## src/rtl/cpu_bus_responder_pkg.sv

```systemverilog
// ============================================================================
// Module : cpu_bus_responder_pkg
// Brief  : Shared encodings and defaults for the CPU bus responder slice.
// Rev    : 1.0 - initial release
// ============================================================================
`default_nettype none

package cpu_bus_responder_pkg;

    localparam logic [0:0] c_RSP_IDLE = 1'b0;
    localparam logic [0:0] c_RSP_WAIT = 1'b1;

    localparam logic [0:0] c_PH_H = 1'b1;
    localparam logic [0:0] c_PH_L = 1'b0;

    // 6502 NOP opcode, harmless if fetched after an aborted read
    localparam logic [7:0] c_FILL_BYTE_DEFAULT = 8'hEA;

endpackage

`default_nettype wire

```

## src/rtl/cpu_bus_responder_if.sv

```systemverilog
// ============================================================================
// Module : cpu_bus_responder_if
// Brief  : CPU pin stream, memory req/ack port and status of the responder.
// Rev    : 1.0 - initial release
// ============================================================================
`default_nettype none

interface cpu_bus_responder_if;
    logic        phase_sync;
    logic [7:0]  cpu_addr_pins;
    logic [7:0]  cpu_data_pins;
    logic [7:0]  cpu_data_oe;
    logic [7:0]  cpu_rdata;
    logic        mem_req;
    logic [15:0] mem_addr;
    logic        mem_we;
    logic [7:0]  mem_wdata;
    logic [7:0]  mem_rdata;
    logic        mem_ack;
    logic        overrun;
    logic        timeout_err;
    logic [15:0] bus_cycles;

    modport master (
        output phase_sync, cpu_addr_pins, cpu_data_pins, cpu_data_oe,
        output mem_rdata, mem_ack,
        input  cpu_rdata, mem_req, mem_addr, mem_we, mem_wdata,
        input  overrun, timeout_err, bus_cycles
    );

    modport slave (
        input  phase_sync, cpu_addr_pins, cpu_data_pins, cpu_data_oe,
        input  mem_rdata, mem_ack,
        output cpu_rdata, mem_req, mem_addr, mem_we, mem_wdata,
        output overrun, timeout_err, bus_cycles
    );
endinterface

`default_nettype wire

```

## src/rtl/cpu_bus_responder_phase_tracker.sv

```systemverilog
// ============================================================================
// Module : cpu_bus_phase_tracker
// Brief  : H/L phase toggle with resync, plus phase-H address/data capture.
// Rev    : 1.0 - initial release
// ============================================================================
`default_nettype none

module cpu_bus_phase_tracker
    import cpu_bus_responder_pkg::*;
#(
    parameter bit START_PHASE_H = 1'b1
) (
    input  wire logic       clk,
    input  wire logic       rst,
    input  wire logic       i_phase_sync,
    input  wire logic [7:0] i_addr_pins,
    input  wire logic [7:0] i_data_pins,
    output logic            o_phase_h,
    output logic [7:0]      o_addr_hi,
    output logic [7:0]      o_wdata_cap
);

    localparam logic [0:0] c_START_PHASE = START_PHASE_H ? c_PH_H : c_PH_L;

    logic [0:0] r_phase;
    logic [7:0] r_addr_hi;
    logic [7:0] r_wdata_cap;
    logic       w_phase_h;

    // phase_sync overrides the toggle so the following cycle is always L
    assign w_phase_h = i_phase_sync | (r_phase == c_PH_H);

    always_ff @(posedge clk) begin
        if (rst) begin
            r_phase     <= c_START_PHASE;
            r_addr_hi   <= 8'h00;
            r_wdata_cap <= 8'h00;
        end else begin
            r_phase <= w_phase_h ? c_PH_L : c_PH_H;
            if (w_phase_h) begin
                r_addr_hi   <= i_addr_pins;
                r_wdata_cap <= i_data_pins;
            end
        end
    end

    assign o_phase_h   = w_phase_h;
    assign o_addr_hi   = r_addr_hi;
    assign o_wdata_cap = r_wdata_cap;

endmodule

`default_nettype wire

```

## src/rtl/cpu_bus_responder.sv

```systemverilog
// ============================================================================
// Module : cpu_bus_responder
// Brief  : Rebuilds 6502 two-phase pin cycles into req/ack memory requests.
// Rev    : 1.0 - initial release
// ============================================================================
`default_nettype none

module cpu_bus_responder
    import cpu_bus_responder_pkg::*;
#(
    parameter int         TIMEOUT       = 8,
    parameter logic [7:0] FILL_BYTE     = c_FILL_BYTE_DEFAULT,
    parameter bit         START_PHASE_H = 1'b1
) (
    input wire logic            clk,
    input wire logic            rst,
    cpu_bus_responder_if.slave  bus
);

    localparam int c_CNT_W = (TIMEOUT > 2) ? $clog2(TIMEOUT) : 1;
    localparam logic [c_CNT_W-1:0] c_CNT_LAST = c_CNT_W'(TIMEOUT - 1);

    logic [0:0]         r_state;
    logic [0:0]         w_state_nxt;
    logic [c_CNT_W-1:0] r_wait_cnt;
    logic [15:0]        r_mem_addr;
    logic               r_mem_we;
    logic [7:0]         r_mem_wdata;
    logic [7:0]         r_cpu_rdata;
    logic               r_overrun;
    logic               r_timeout_err;
    logic [15:0]        r_bus_cycles;

    logic       w_phase_h;
    logic       w_phase_l;
    logic [7:0] w_addr_hi;
    logic [7:0] w_wdata_cap;
    logic       w_is_write;
    logic       w_issue;
    logic       w_ack_done;
    logic       w_tmo_done;
    logic       w_mem_req;

    cpu_bus_phase_tracker #(
        .START_PHASE_H (START_PHASE_H)
    ) u_phase (
        .clk          (clk),
        .rst          (rst),
        .i_phase_sync (bus.phase_sync),
        .i_addr_pins  (bus.cpu_addr_pins),
        .i_data_pins  (bus.cpu_data_pins),
        .o_phase_h    (w_phase_h),
        .o_addr_hi    (w_addr_hi),
        .o_wdata_cap  (w_wdata_cap)
    );

    assign w_phase_l = ~w_phase_h;
    // rw=0 without full output enable is not a genuine write; serve it as a read
    assign w_is_write = ~bus.cpu_data_pins[0] & (bus.cpu_data_oe == 8'hFF);
    assign w_issue    = (r_state == c_RSP_IDLE) & w_phase_l;
    assign w_ack_done = (r_state == c_RSP_WAIT) & bus.mem_ack;
    assign w_tmo_done = (r_state == c_RSP_WAIT) & ~bus.mem_ack & (r_wait_cnt == c_CNT_LAST);

    always_ff @(posedge clk) begin
        if (rst) r_state <= c_RSP_IDLE;
        else     r_state <= w_state_nxt;
    end

    always_comb begin
        w_state_nxt = r_state;
        case (r_state)
            c_RSP_IDLE: if (w_issue) w_state_nxt = c_RSP_WAIT;
            c_RSP_WAIT: if (w_ack_done || w_tmo_done) w_state_nxt = c_RSP_IDLE;
            default:    w_state_nxt = c_RSP_IDLE;
        endcase
    end

    always_comb begin
        w_mem_req = (r_state == c_RSP_WAIT);
    end

    always_ff @(posedge clk) begin
        if (rst) begin
            r_wait_cnt    <= '0;
            r_mem_addr    <= 16'h0000;
            r_mem_we      <= 1'b0;
            r_mem_wdata   <= 8'h00;
            r_cpu_rdata   <= 8'h00;
            r_overrun     <= 1'b0;
            r_timeout_err <= 1'b0;
            r_bus_cycles  <= 16'h0000;
        end else begin
            if (w_issue) begin
                r_mem_addr  <= {w_addr_hi, bus.cpu_addr_pins};
                r_mem_we    <= w_is_write;
                r_mem_wdata <= w_wdata_cap;
                r_wait_cnt  <= '0;
            end else if (r_state == c_RSP_WAIT) begin
                r_wait_cnt <= r_wait_cnt + 1'b1;
            end
            if (w_ack_done && !r_mem_we) r_cpu_rdata <= bus.mem_rdata;
            if (w_tmo_done) begin
                if (!r_mem_we) r_cpu_rdata <= FILL_BYTE;
                r_timeout_err <= 1'b1;
            end
            if (w_ack_done || w_tmo_done) r_bus_cycles <= r_bus_cycles + 16'd1;
            // a new bus cycle landing on a busy responder is dropped, not queued
            if ((r_state == c_RSP_WAIT) && w_phase_l) r_overrun <= 1'b1;
        end
    end

    assign bus.mem_req     = w_mem_req;
    assign bus.mem_addr    = r_mem_addr;
    assign bus.mem_we      = r_mem_we;
    assign bus.mem_wdata   = r_mem_wdata;
    assign bus.cpu_rdata   = r_cpu_rdata;
    assign bus.overrun     = r_overrun;
    assign bus.timeout_err = r_timeout_err;
    assign bus.bus_cycles  = r_bus_cycles;

endmodule

`default_nettype wire
```

## src/flat_wrapper.sv

```systemverilog
// flat-port wrapper written by rule: the top's interface ports become plain ports
module cpu_bus_responder_flat import cpu_bus_responder_pkg::*;
#(
    parameter int         TIMEOUT       = 8,
    parameter logic [7:0] FILL_BYTE     = c_FILL_BYTE_DEFAULT,
    parameter bit         START_PHASE_H = 1'b1
)
  (clk, rst, bus_phase_sync, bus_cpu_addr_pins, bus_cpu_data_pins, bus_cpu_data_oe, bus_mem_rdata, bus_mem_ack, bus_cpu_rdata, bus_mem_req, bus_mem_addr, bus_mem_we, bus_mem_wdata, bus_overrun, bus_timeout_err, bus_bus_cycles);
  cpu_bus_responder_if bus_i ();
  input wire logic clk;
  input wire logic rst;
  input wire logic [$bits(bus_i.phase_sync)-1:0] bus_phase_sync;
  input wire logic [$bits(bus_i.cpu_addr_pins)-1:0] bus_cpu_addr_pins;
  input wire logic [$bits(bus_i.cpu_data_pins)-1:0] bus_cpu_data_pins;
  input wire logic [$bits(bus_i.cpu_data_oe)-1:0] bus_cpu_data_oe;
  input wire logic [$bits(bus_i.mem_rdata)-1:0] bus_mem_rdata;
  input wire logic [$bits(bus_i.mem_ack)-1:0] bus_mem_ack;
  output wire logic [$bits(bus_i.cpu_rdata)-1:0] bus_cpu_rdata;
  output wire logic [$bits(bus_i.mem_req)-1:0] bus_mem_req;
  output wire logic [$bits(bus_i.mem_addr)-1:0] bus_mem_addr;
  output wire logic [$bits(bus_i.mem_we)-1:0] bus_mem_we;
  output wire logic [$bits(bus_i.mem_wdata)-1:0] bus_mem_wdata;
  output wire logic [$bits(bus_i.overrun)-1:0] bus_overrun;
  output wire logic [$bits(bus_i.timeout_err)-1:0] bus_timeout_err;
  output wire logic [$bits(bus_i.bus_cycles)-1:0] bus_bus_cycles;
  assign bus_i.phase_sync = bus_phase_sync;
  assign bus_i.cpu_addr_pins = bus_cpu_addr_pins;
  assign bus_i.cpu_data_pins = bus_cpu_data_pins;
  assign bus_i.cpu_data_oe = bus_cpu_data_oe;
  assign bus_i.mem_rdata = bus_mem_rdata;
  assign bus_i.mem_ack = bus_mem_ack;
  assign bus_cpu_rdata = bus_i.cpu_rdata;
  assign bus_mem_req = bus_i.mem_req;
  assign bus_mem_addr = bus_i.mem_addr;
  assign bus_mem_we = bus_i.mem_we;
  assign bus_mem_wdata = bus_i.mem_wdata;
  assign bus_overrun = bus_i.overrun;
  assign bus_timeout_err = bus_i.timeout_err;
  assign bus_bus_cycles = bus_i.bus_cycles;
  cpu_bus_responder #(.TIMEOUT(TIMEOUT), .FILL_BYTE(FILL_BYTE), .START_PHASE_H(START_PHASE_H)) u_core (.clk(clk), .rst(rst), .bus(bus_i));
endmodule
```

## config.mk

```make
export PLATFORM = asap7
export DESIGN_NAME = cpu_bus_responder_flat
export DESIGN_NICKNAME = d
export VERILOG_FILES = /design/src/rtl/cpu_bus_responder_pkg.sv /design/src/rtl/cpu_bus_responder_if.sv /design/src/rtl/cpu_bus_responder_phase_tracker.sv /design/src/rtl/cpu_bus_responder.sv /design/src/flat_wrapper.sv
export SDC_FILE = /design/constraint.sdc
export NUM_CORES = 1
export LEC_CHECK = 0
export ABC_AREA = 1
export BUFFER_PORTS_ARGS = -buffer_cell BUFx2_ASAP7_75t_R
export CORE_MARGIN = 1.5
export CORE_UTILIZATION = 54
export CORNER = TC
export DETAILED_ROUTE_END_ITERATION = 6
export PLACE_DENSITY = 0.78
export SETUP_SLACK_MARGIN = 5.0
export SLEW_MARGIN = 10
export SYNTH_ARGS = -nofsm -noshare
export SYNTH_HDL_FRONTEND = slang
export SYNTH_SLANG_ARGS = --single-unit
```

## constraint.sdc

```tcl
# times in ps, capacitances in fF
create_clock -name clk -period 262 [get_ports clk]
set_input_delay 78.6 -clock clk [delete_from_list [all_inputs] [get_ports clk]]
set_output_delay 78.6 -clock clk [all_outputs]
set_load 10 [all_outputs]
```

# [Word-level counts from Yosys, hierarchy flattened]
# Index checks and enable logic that the tools add are counted.
[classes] order_cmp=0 shifts=0 reduce_logical=5 div_mod_pow=0 bitwise_logic=10 multipliers=0 n_mux=7 n_addsub=2 eq_ne=2
[ops] cell="2-to-1 mux 8 bit" count=3
[ops] cell="adder 16 x 1 -> 16 bit, second input constant" count=1
[ops] cell="== test 8 bit, second input constant" count=1
[ops] cell="AND 1 bit" count=5
[ops] cell="NOT 1 bit" count=4
[ops] cell="adder 3 x 1 -> 3 bit, second input constant" count=1
[ops] cell="== test 3 bit, second input constant" count=1
[ops] cell="2-to-1 mux 1 bit" count=3
[ops] cell="logical AND 1 bit" count=2
[ops] cell="one-hot mux 1 bit (2 select lines)" count=1
[ops] cell="OR reduction 2 bit" count=1
[ops] cell="logical NOT 1 bit" count=1
[ops] cell="logical OR 1 bit" count=1
[ops] cell="OR 1 bit" count=1
[totals] reg_bits=72 latchBits=0 mem_count=0 romBits=0 ram_bits=0 out_inout_bits=52

# [Depth between registers and ports, before layout]
[depth] ltp_word=6 depth_mapped=8 ltp_nobuf=7

# [By module]
# A second synthesis with hierarchy kept.
[unflattened] cells_unflattened=399 hier_area_um2=51.584
[modules_own_cells] module="cpu_bus_responder" seq_area_each_um2=16.038 area_each_um2=37.325 cells_each=306 n_inst=1
[modules_own_cells] module="cpu_bus_phase_tracker" seq_area_each_um2=4.957 area_each_um2=14.259 cells_each=93 n_inst=1

# [Least setup slack after synthesis]
# OpenSTA, ideal clock, no wires.
[synth_path] path_kind="input-to-reg" startpoint="in rst" endpoint="reg u_core.r_mem_addr[13], in the netlist u_core.bus.mem_addr[13]" arrival_time_ps=204.8 n_path_buf=2 cell_stages=5 setup_slack_ps=37.2 path_cell_list="BUFx2 > INVx2 > BUFx2 > OA21x2 > OA21x2"
[synth_rtl] element="from (decl)" line_no="flat_wrapper.sv:11" rtl="input wire logic rst;"
[synth_rtl] element="to (signal assigned)" line_no="cpu_bus_responder.sv:94" rtl="r_mem_addr <= {w_addr_hi, bus.cpu_addr_pins};"
[synth_rtl] element="to (decl)" line_no="cpu_bus_responder.sv:26" rtl="logic [15:0] r_mem_addr;"

# [Worst setup path after layout]
[layout_path] startpoint="reg u_core.r_state, in the netlist u_core.bus.mem_req" endpoint="reg u_core.r_mem_we, in the netlist u_core.bus.mem_we"
[layout_between] elab_chain_cells=2
[layout_rtl] element="from (decl)" line_no="cpu_bus_responder.sv:23" rtl="logic [0:0] r_state;"
[layout_rtl] element="from (signal assigned)" line_no="cpu_bus_responder.sv:65" rtl="if (rst) r_state <= c_RSP_IDLE;"
[layout_rtl] element="from (signal assigned)" line_no="cpu_bus_responder.sv:66" rtl="else r_state <= w_state_nxt;"
[layout_rtl] element="NOT 1 bit" line_no="cpu_bus_responder.sv:60" rtl="assign w_issue = (r_state == c_RSP_IDLE) & w_phase_l;"
[layout_rtl] element="AND 1 bit" line_no="cpu_bus_responder.sv:60"
[layout_rtl] element="to (signal assigned)" line_no="cpu_bus_responder.sv:95" rtl="r_mem_we <= w_is_write;"
[layout_rtl] element="to (decl)" line_no="cpu_bus_responder.sv:27" rtl="logic r_mem_we;"
# No other way between the ends.
# A chain may end at the register's enable or synchronous reset.

==> impl_metrics.csv <==
group,metric,value,unit
critical_path,path_max_fanout,11,
yosys,synth.area.top_cells,"DFFHQNx1 (44%), OA21x2 (9.0%), NAND2x1 (7.3%), INVx1 (5.6%), AOI21x1 (5.1%)",
yosys,seq_area_frac_synth,0.440,
grt,grt.overflow.total,0,
yosys,netlist-cell-type-count,31,
cts,clk_latency,66,ps
sta,slew_violations,0,
yosys,syn_avg_cell_area,0.129,sq um
critical_path,end_kind,"register",
cts,tritoncts,"done",
yosys,synth_area,47.7,sq um
cts,cts_hold_buffers,0,
critical_path,r2r_end,"u_core.bus.mem_we",
critical_path,r2r-start,"u_core.bus.mem_req",
cts,h-tree-depth,3,
finish,area_growth,30.1,%
yosys,synth_most_common_cell,"DFFHQNx1",
sta,fmax,3.86,GHz
grt,grt_first_pass_wirelength,1500,microns
finish,finalCoreUtilization,0.724,
yosys,ys_ff_latch,72,
cts,clockRootBuffer,"BUFx2",
yosys,syn-num-nets,406,
yosys,synth_ff_type,"DFFHQNx1",
floorplan,initial_utilization,0.557,
yosys,netlist_instances,370,
sta,rsz0062_at_grt,"yes",
placement,gp_congestion,0.525,
floorplan,die_h,12.4,microns
sta,setup_tns,0,ps
routing,drtPass1Iterations,4,
sta,setup_violations,0,
grt,track_usage,0.0754,
routing,wire_per_inst,1.74,microns
yosys,synth_warnings,1,
yosys,async_flop_share,0,
routing,viasPerCell,6.23,
finish,nets,529,
floorplan,die_area,154,sq um
grt,grt_max_degree,32,
routing,vias,3524,
power,power_density,10900,nW/um^2
placement,io_buffers,87,
floorplan,ioPinCount,88,
power,vdd_ir_drop_max,3.35,mV
hold_path,hold_class,"in -> reg",
cts,clk_pin_slew,41,ps
routing,drtAntennaViolNets,0,
critical_path,cp.arrival,310,ps
cts,clock_sinks,72,
sta,slew-limit-headroom,0.755,
critical_path,rrSetupSlack,3,ps
sta,finClkSkew,6.33,ps
floorplan,rows,34,
sta,hold_viol,0,
hold_path,min_to,"u_core.bus.mem_addr[4]",
yosys,synth_top_area_share,0.440,
cts,clockBufferDepth,2,
finish,drive_gt1_frac,0.496,
job,drv_cap,0,
placement,dp_hpwl,685,microns
hold_path,worstHoldPathCells,2,
sta,fin_crit,259,ps
outcome,status,"finished, final reports clean",
sta,worst_pin_slew,78.5,ps
critical_path,critPathLaunchType,"register",
critical_path,required,313,ps
sta,fin_crit_sh,0.988,
routing,wirelength,987,microns
grt,grt_pass1_vias,3282,
routing,remaining_drc_errors,0,
cts,numCtsBuffers,9,
critical_path,path_class,"reg -> reg",
floorplan,core_area,85.8,sq um
finish,diodes,0,
yosys,synth_common_cells,"DFFHQNx1 (72), INVx1 (61), OA21x2 (42), NAND2x1 (40), NOR2x1 (24)",
power,cellLeakagePower,66.1,nW
yosys,yosysTopAreaCell,"DFFHQNx1",
floorplan,die_w,12.4,microns
critical_path,r2r_cells,8,
hold_path,min_from,"bus_cpu_addr_pins[4]",
routing,drt_iter0_drc,57,
[how the worst max path moves through the flow]
stage                       start                       end  slack [ps]  depth (start not counted)
2_1_floorplan                 rst   u_core.bus.mem_addr[13]          37                          5
3_3_place_gp          bus_mem_ack  u_core.bus.bus_cycles[1]          18                          6
3_5_place_dp          bus_mem_ack  u_core.bus.bus_cycles[1]          15                          6
4_1_cts        u_core.bus.mem_req               bus_mem_req          -5                          2
5_1_grt        u_core.bus.mem_req         u_core.bus.mem_we          -4                          8
6_report       u_core.bus.mem_req         u_core.bus.mem_we           3                          8
[worst max-delay path: stages, from the launching register on]
cell	delay [ps]
DFFHQNx2	72
BUFx3	26
BUFx3	19
BUFx3	22
AND3x2	34
BUFx6f	23
INVx1	12
AO21x1	24
AOI21x1	13
[kinds of logic (layout without fill, tap and decap cells)]
group,count (synthesis),in the layout,share of synthesized area
AOI/OAI and AO/OA,106,106,0.246
and+or+nand+nor,103,104,0.201
xor gates and xnor gates,1,1,0.00336
DFF,72,72,0.440
buffers and inverters,88,215,0.110
[power breakdown]
| group | internal [W] | switching, W | leakage, nW |
|---|---|---|---|
| Combinational | 0.0000560 | 0.0000800 | 48.3 |
| Sequential | 0.000342 | 0.00000628 | 16.1 |
| Clock | 0.0000712 | 0.000125 | 1.65 |
[state kept, by name, summed over array words and instances (netlist names), 3 cells and up]
register / count
u_core.r_wait_cnt: 3
u_core.bus.cpu_rdata: 8
u_core.u_phase.o_wdata_cap: 8
u_core.bus.bus_cycles: 16
u_core.u_phase.o_addr_hi: 8
u_core.bus.mem_wdata: 8
u_core.bus.mem_addr: 16
[cell type report]
cell class,instances,area [sq um]
Timing Repair inverter,1,0.0583
Sequential cell,72,21.0
Timing Repair Buffer,131,12.6
Clock buffer,12,1.05
Multi-Input combinational cell,211,21.7
Fill cell,450,23.6
Clock inverter,4,0.627
Tap cell,68,1.98
Inverter,67,3.16
[placed cells by master (no fill, tap or decap)]
| cell type | n |
|---|---|
| DFFHQNx1 | 71 |
| BUFx3 | 66 |
| INVx1 | 55 |
| BUFx2 | 45 |
| OA21x2 | 42 |
| NAND2x1 | 40 |
| NOR2x1 | 24 |
| AOI21x1 | 21 |
| BUFx6f | 20 |
| OA211x2 | 14 |
| AND2x2 | 13 |
| AND3x1 | 12 |
| INVx2 | 11 |
| AO21x1 | 10 |
| BUFx4f | 10 |
| OAI21x1 | 8 |
| AO22x2 | 7 |
| NOR2x2 | 5 |
| INVx5 | 4 |
| AO22x1 | 2 |
| OR3x1 | 2 |
| NAND2x2 | 2 |
| NAND3x1 | 2 |
| AND3x2 | 1 |
| NOR3x1 | 1 |
| AO32x1 | 1 |
| AND4x1 | 1 |
| XOR2x2 | 1 |
| AOI211x1 | 1 |
| OR2x2 | 1 |
| INVx3 | 1 |
| CKINVDCx5p33 | 1 |
| BUFx10 | 1 |
| BUFx12f | 1 |
| DFFHQNx2 | 1 |
[what timing repair did]
item / in CTS / in global routing
gates resized for setup: 30 / 75
endpoints found under the hold margin: 0 / 0
setup buffers: 18 / 14
setup endpoints to repair: 20 / 78
pin swaps: 1 / 0
gates cloned: 1 / 1
[metrics by stage]
step	hold WS [ps]	power [W]	instance area (sq um)	std cells	setup WS [ps]
global route	22.7	0.000697	62.1	566	-3.67
finish	27.7	0.000680	62.1	566	3.07
CTS	27.2	0.000672	59.1	551	-5.04
detailed placement	58.0	0.000483	55.1	516	14.8
floorplan	55.6	0.000460	47.7	370	37.2
global placement	57.1	0.000482	55.1	516	17.9
[layer usage]
layer  wire length, microns  vias to the layer above  GRT usage
M1                        -                     1424          -
M2                      404                     1851      0.169
M3                      460                      191      0.145
M4                       78                       58     0.0241
M5                       43                        0     0.0313
M6                        0                        0          0
M7                        0                        -          0
No activity file was read; power rests on OpenSTA's default activity.
